$ cat src/rtl/id_ex_stage.sv
// ID/EX pipeline register with load-use hazard detection, bubble insertion
// and a saturating bubble counter.
module id_ex_stage (
   input  logic        clk,
   input  logic        rst,
   input  logic        stall,
   input  logic        flush,
   input  logic [1:0]  id_wb,
   input  logic [2:0]  id_mem,
   input  logic [3:0]  id_ex,
   input  logic [31:0] id_npc,
   input  logic [31:0] id_rd1,
   input  logic [31:0] id_rd2,
   input  logic [31:0] id_imm,
   input  logic [4:0]  id_rs,
   input  logic [4:0]  id_rt,
   input  logic [4:0]  id_rd,
   output logic [1:0]  ex_wb,
   output logic [2:0]  ex_mem,
   output logic [3:0]  ex_ex,
   output logic [31:0] ex_npc,
   output logic [31:0] ex_rd1,
   output logic [31:0] ex_rd2,
   output logic [31:0] ex_imm,
   output logic [4:0]  ex_rt,
   output logic [4:0]  ex_rd,
   output logic        ex_valid,
   output logic        load_use,
   output logic        pc_write,
   output logic        ifid_write,
   output logic [15:0] bubble_cnt
);

   typedef struct packed {
      logic [1:0] wb;
      logic [2:0] mem;
      logic [3:0] ex;
   } ctrl_t;

   ctrl_t ctrl_raw, ctrl_s;
   logic  bubble;

   assign ctrl_raw = '{wb: id_wb, mem: id_mem, ex: id_ex};

   // Only a definite 1 is latched; X/Z control bits become 0.
   always_comb begin
      ctrl_s = '0;
      for (int i = 0; i < $bits(ctrl_t); i++)
         ctrl_s[i] = (ctrl_raw[i] === 1'b1);
   end

   assign load_use   = ex_valid & ex_mem[1] & (ex_rt != 5'd0) &
                       ((ex_rt == id_rs) | (ex_rt == id_rt));
   assign pc_write   = ~load_use & ~stall;
   assign ifid_write = ~load_use & ~stall;
   assign bubble     = flush | load_use;

   always_ff @(posedge clk) begin
      if (rst) begin
         ex_wb      <= '0;
         ex_mem     <= '0;
         ex_ex      <= '0;
         ex_npc     <= '0;
         ex_rd1     <= '0;
         ex_rd2     <= '0;
         ex_imm     <= '0;
         ex_rt      <= '0;
         ex_rd      <= '0;
         ex_valid   <= 1'b0;
         bubble_cnt <= '0;
      end else if (!stall) begin
         // Data and specifiers load even on a bubble; only control is squashed.
         ex_npc <= id_npc;
         ex_rd1 <= id_rd1;
         ex_rd2 <= id_rd2;
         ex_imm <= id_imm;
         ex_rt  <= id_rt;
         ex_rd  <= id_rd;
         if (bubble) begin
            ex_wb    <= '0;
            ex_mem   <= '0;
            ex_ex    <= '0;
            ex_valid <= 1'b0;
            if (bubble_cnt != 16'hFFFF)
               bubble_cnt <= bubble_cnt + 16'd1;
         end else begin
            ex_wb    <= ctrl_s.wb;
            ex_mem   <= ctrl_s.mem;
            ex_ex    <= ctrl_s.ex;
            ex_valid <= 1'b1;
         end
      end
   end

endmodule

$ cat config.mk
export PLATFORM = ihp-sg13g2
export DESIGN_NAME = id_ex_stage
export DESIGN_NICKNAME = d
export VERILOG_FILES = /design/src/rtl/id_ex_stage.sv
export SDC_FILE = /design/constraint.sdc
export NUM_CORES = 1
export LEC_CHECK = 0
export BUFFER_PORTS_ARGS = -buffer_cell sg13g2_buf_2
export CORE_ASPECT_RATIO = 2
export CORE_UTILIZATION = 49
export DETAILED_ROUTE_END_ITERATION = 8
export PLACE_DENSITY = 0.82
export SLEW_MARGIN = 25
export SYNTH_ARGS = -nofsm -noshare
export SYNTH_HDL_FRONTEND = slang
export SYNTH_SLANG_ARGS = --single-unit
$ cat constraint.sdc
create_clock -name clk -period 1.55 [get_ports clk]
set_input_delay 0.2325 -clock clk [delete_from_list [all_inputs] [get_ports clk]]
set_output_delay 0.2325 -clock clk [all_outputs]
set_load 0.01 [all_outputs]
==> metrics.md <==
| Metric | Value |
|---|---|
| Status | `complete, but fails checks` |
| Failing checks | `max-fanout violations` |
| Max-fanout violation count | `1` |
| VDD IR max | `11.5 mV` |
| Critical path's top delay family | `simple AND/OR/NAND/NOR gates` |
| Routed vias | `6754` |
| Drt initial violations | `309` |
| P per Cell Area | `about 600 mW/mm^2` |
| Bufs and invs on worst path | `1` |
| Worst min path class | `input port to flop` |
| Clock skew | `roughly 0.0044 ns` |
| IO Port Bufs | `between 300 and 400` |
| Vias per cell | `around 5` |
| Number of synthesis warnings | `1` |
| Crit path capture type | `output pin` |
| Synth cell count leaders | `nand2_1 (280), dfrbpq_1 (164), a21oi_1 (150), buf_1 (52), a21o_1 (18)` |
| Clk buf depth | `3` |
| Detailed Place HPWL | `~26 mm` |
| Post-layout power | `11.3 mW` |
| Synthesized flop and latch total | `164` |
| Rel. slew slack | `roughly 88%` |
| Final setup margin | `0.0712 ns` |
| Global placement routability congestion | `0.588` |
| Pre-CTS WS | `0.0735 ns` |
| Req. time, crit path | `between 1 and 1.5 ns` |
| Worst path slowest cell | `dfrbpq_2` |
| Core Area | `about 0.026 sq mm` |
| Setup TNS | `0 ns` |
| Antenna cells | `0` |
| Non-Filler Instances | `1332` |
| Nets | `about 1500` |
| Hold-fix buffers at CTS | `0` |
| Final Max Slew Viols | `0` |
| Largest net degree at the start of global routing | `17` |
| CP peak stage delay | `0.23 ns` |
| Count leader, synth | `nand2_1` |
| H-tree Lvls | `5` |
| CTS tree | `done` |
| Max Clock Freq | `0.676 GHz` |
| Initial antenna violation count | `0` |
| Vias in the first global route | `7014` |
| Main synth FF type | `dfrbpq_1` |
| CP cell instances | `xor2_1 -> nor3_2 -> a22oi_1 -> nor2_2 -> nor2_1 -> buf_2` |
| Critical Path AT | `1.25 ns` |
| Final Core Density | `72.8%` |
| Placed Cells | `1276` |
| Drt pass-1 iters | `4` |
| Clock-pin slew on the worst setup and hold paths | `0.03 ns` |
| Worst-Margin Slew | `0.305 ns` |
| Layout cell share with drive strength beyond 1 | `29.5%` |
| Type of the worst setup path | `flop to output pin` |
| Clk sinks | `164` |
| Antenna viol nets, final | `0` |
| # Taps | `0` |
| CTS Root Cell | `buf_8` |
| Synth area leader | `dfrbpq_1` |
| Crit share post-route | `95.4%` |
| P&R area growth vs syn | `45.2%` |
| Syn Inst Count | `763` |
| Congestion Overflow GR | `0` |
| CP Max Fanout | `5` |
| First-pass GRT wire length | `slightly below 50 mm` |
| Pleak | `between 500 and 600 nW` |
| Overall routing resource usage | `10.9%` |
| Top-level I/O count | `323` |
| Initial core utilization | `50.2%` |
| Post-synth top area share | `between 60% and 70%` |
| CTS Buf Count | `49` |
| Final hold violation count | `0` |
| WL final | `33.5 mm` |
| Row count | `60` |
| Clk Latency, worst-skew pair | `0.36 ns` |
| WL/cell | `approximately 25 um` |
| Die Y | `266 um` |
| Sequential element share of the synthesized area | `about three fifths` |
| Critical path launch point type | `flop` |
| Top post-synthesis cells by area | `dfrbpq_1 (62%), nand2_1 (16%), a21oi_1 (10%)` |
| Final setup violation count | `0` |
| Final min period | `approximately 1.5 ns` |
| DRC | `0` |
| Mapped cell area | `0.0131 sq mm` |
| Unique masters post-synth | `28` |
| Syn avg cell area | `about 17 sq um` |
| Max-cap violations | `0` |
| Die W | `150 um` |
| Die Footprint | `0.0400 sq mm` |
-- logic make-up after synthesis --
| kind of cell | share of synthesized area, % |
|---|---|
| AOI/OAI and AO/OA | 12.5 |
| xor gates and xnor gates | 1.22 |
| buffers and inverters | 3.72 |
| DFF | 61.5 |
| muxes | 0.556 |
| other | 0.0556 |
| and+or+nand+nor | 20.4 |
-- final cells by class --
class                      count  area, sq um
clock inverter                 4         21.8
sequential                   164         8040
timing repair buffer         408         3580
multi-input combinational    532         4550
fill                        1204         7070
clock buffer                  49         1500
tie                          164         1190
inverter                      11         61.7
-- cell usage in the layout, fill, tap and decap left out, types with 5 or more instances in the layout --
cell type  instances
a21o_1            18
dfrbpq_1         160
inv_1             14
and2_1            14
xor2_1            10
tiehi            164
nand3_1           11
and3_1             5
buf_8             34
nor2b_1            6
buf_1             74
nand2_1          280
a21oi_1          150
and4_1             5
buf_16            16
nor2_1            12
buf_2            333
-- routing by layer --
metal | routed length [um] | global-route usage [%] | vias to the layer above
Metal5 | 0 | 0 | -
Metal2 | 17700 | 27.5 | 3042
Metal3 | 15300 | 17.1 | 95
Metal4 | 504 | 0.0112 | 0
Metal1 | - | - | 3617
-- flip-flops by register name (all words and copies together), names as in the netlist --
register	count
ex_imm	32
ex_mem	3
ex_rd	5
ex_rd2	32
bubble_cnt	16
ex_rd1	32
ex_wb	2
ex_valid	1
ex_npc	32
ex_ex	4
ex_rt	5
-- power by group --
group	switching, mW	total, mW	internal [mW]
clock network	1.43	4.49	3.07
logic	0.408	0.726	0.318
registers	0.0709	6.03	5.96
total	1.90	11.3	9.35
-- timing repair --
action	CTS	global route
endpoints found under the setup margin	2	2
pin swaps	0	3
setup buffers	0	3
resized for setup	1	6
-- stage by stage --
stage / hold WS [ns] / area (sq um)
final: 0.0443 / 19000
after CTS: 0.0199 / 18900
after floorplan: 0.298 / 14200
after global placement: 0.284 / 17400
after global routing: 0.0201 / 19000
after detailed placement: 0.290 / 17400
-- tightest hold or removal path: stages --
cell	delay [ns]
buf_2	0.06
nand2_1	0.03
a21oi_1	0.05
-- final timing paths --
path,endpoint,slack [ns],from,cells after the start
hold / removal,ex_rd1[23]$_SDFFE_PP0N_,0.04,id_rd1[23],3
setup reg to reg,bubble_cnt[12]$_SDFFE_PP0P_,0.11,ex_rt[1]$_SDFFE_PP0N_,8
setup / recovery,ifid_write,0.07,ex_rt[1]$_SDFFE_PP0N_,6
hold reg to reg,ex_rd1[29]$_SDFFE_PP0N_,0.30,ex_rd1[29]$_SDFFE_PP0N_,2
Power figures use the tool's default switching activity.
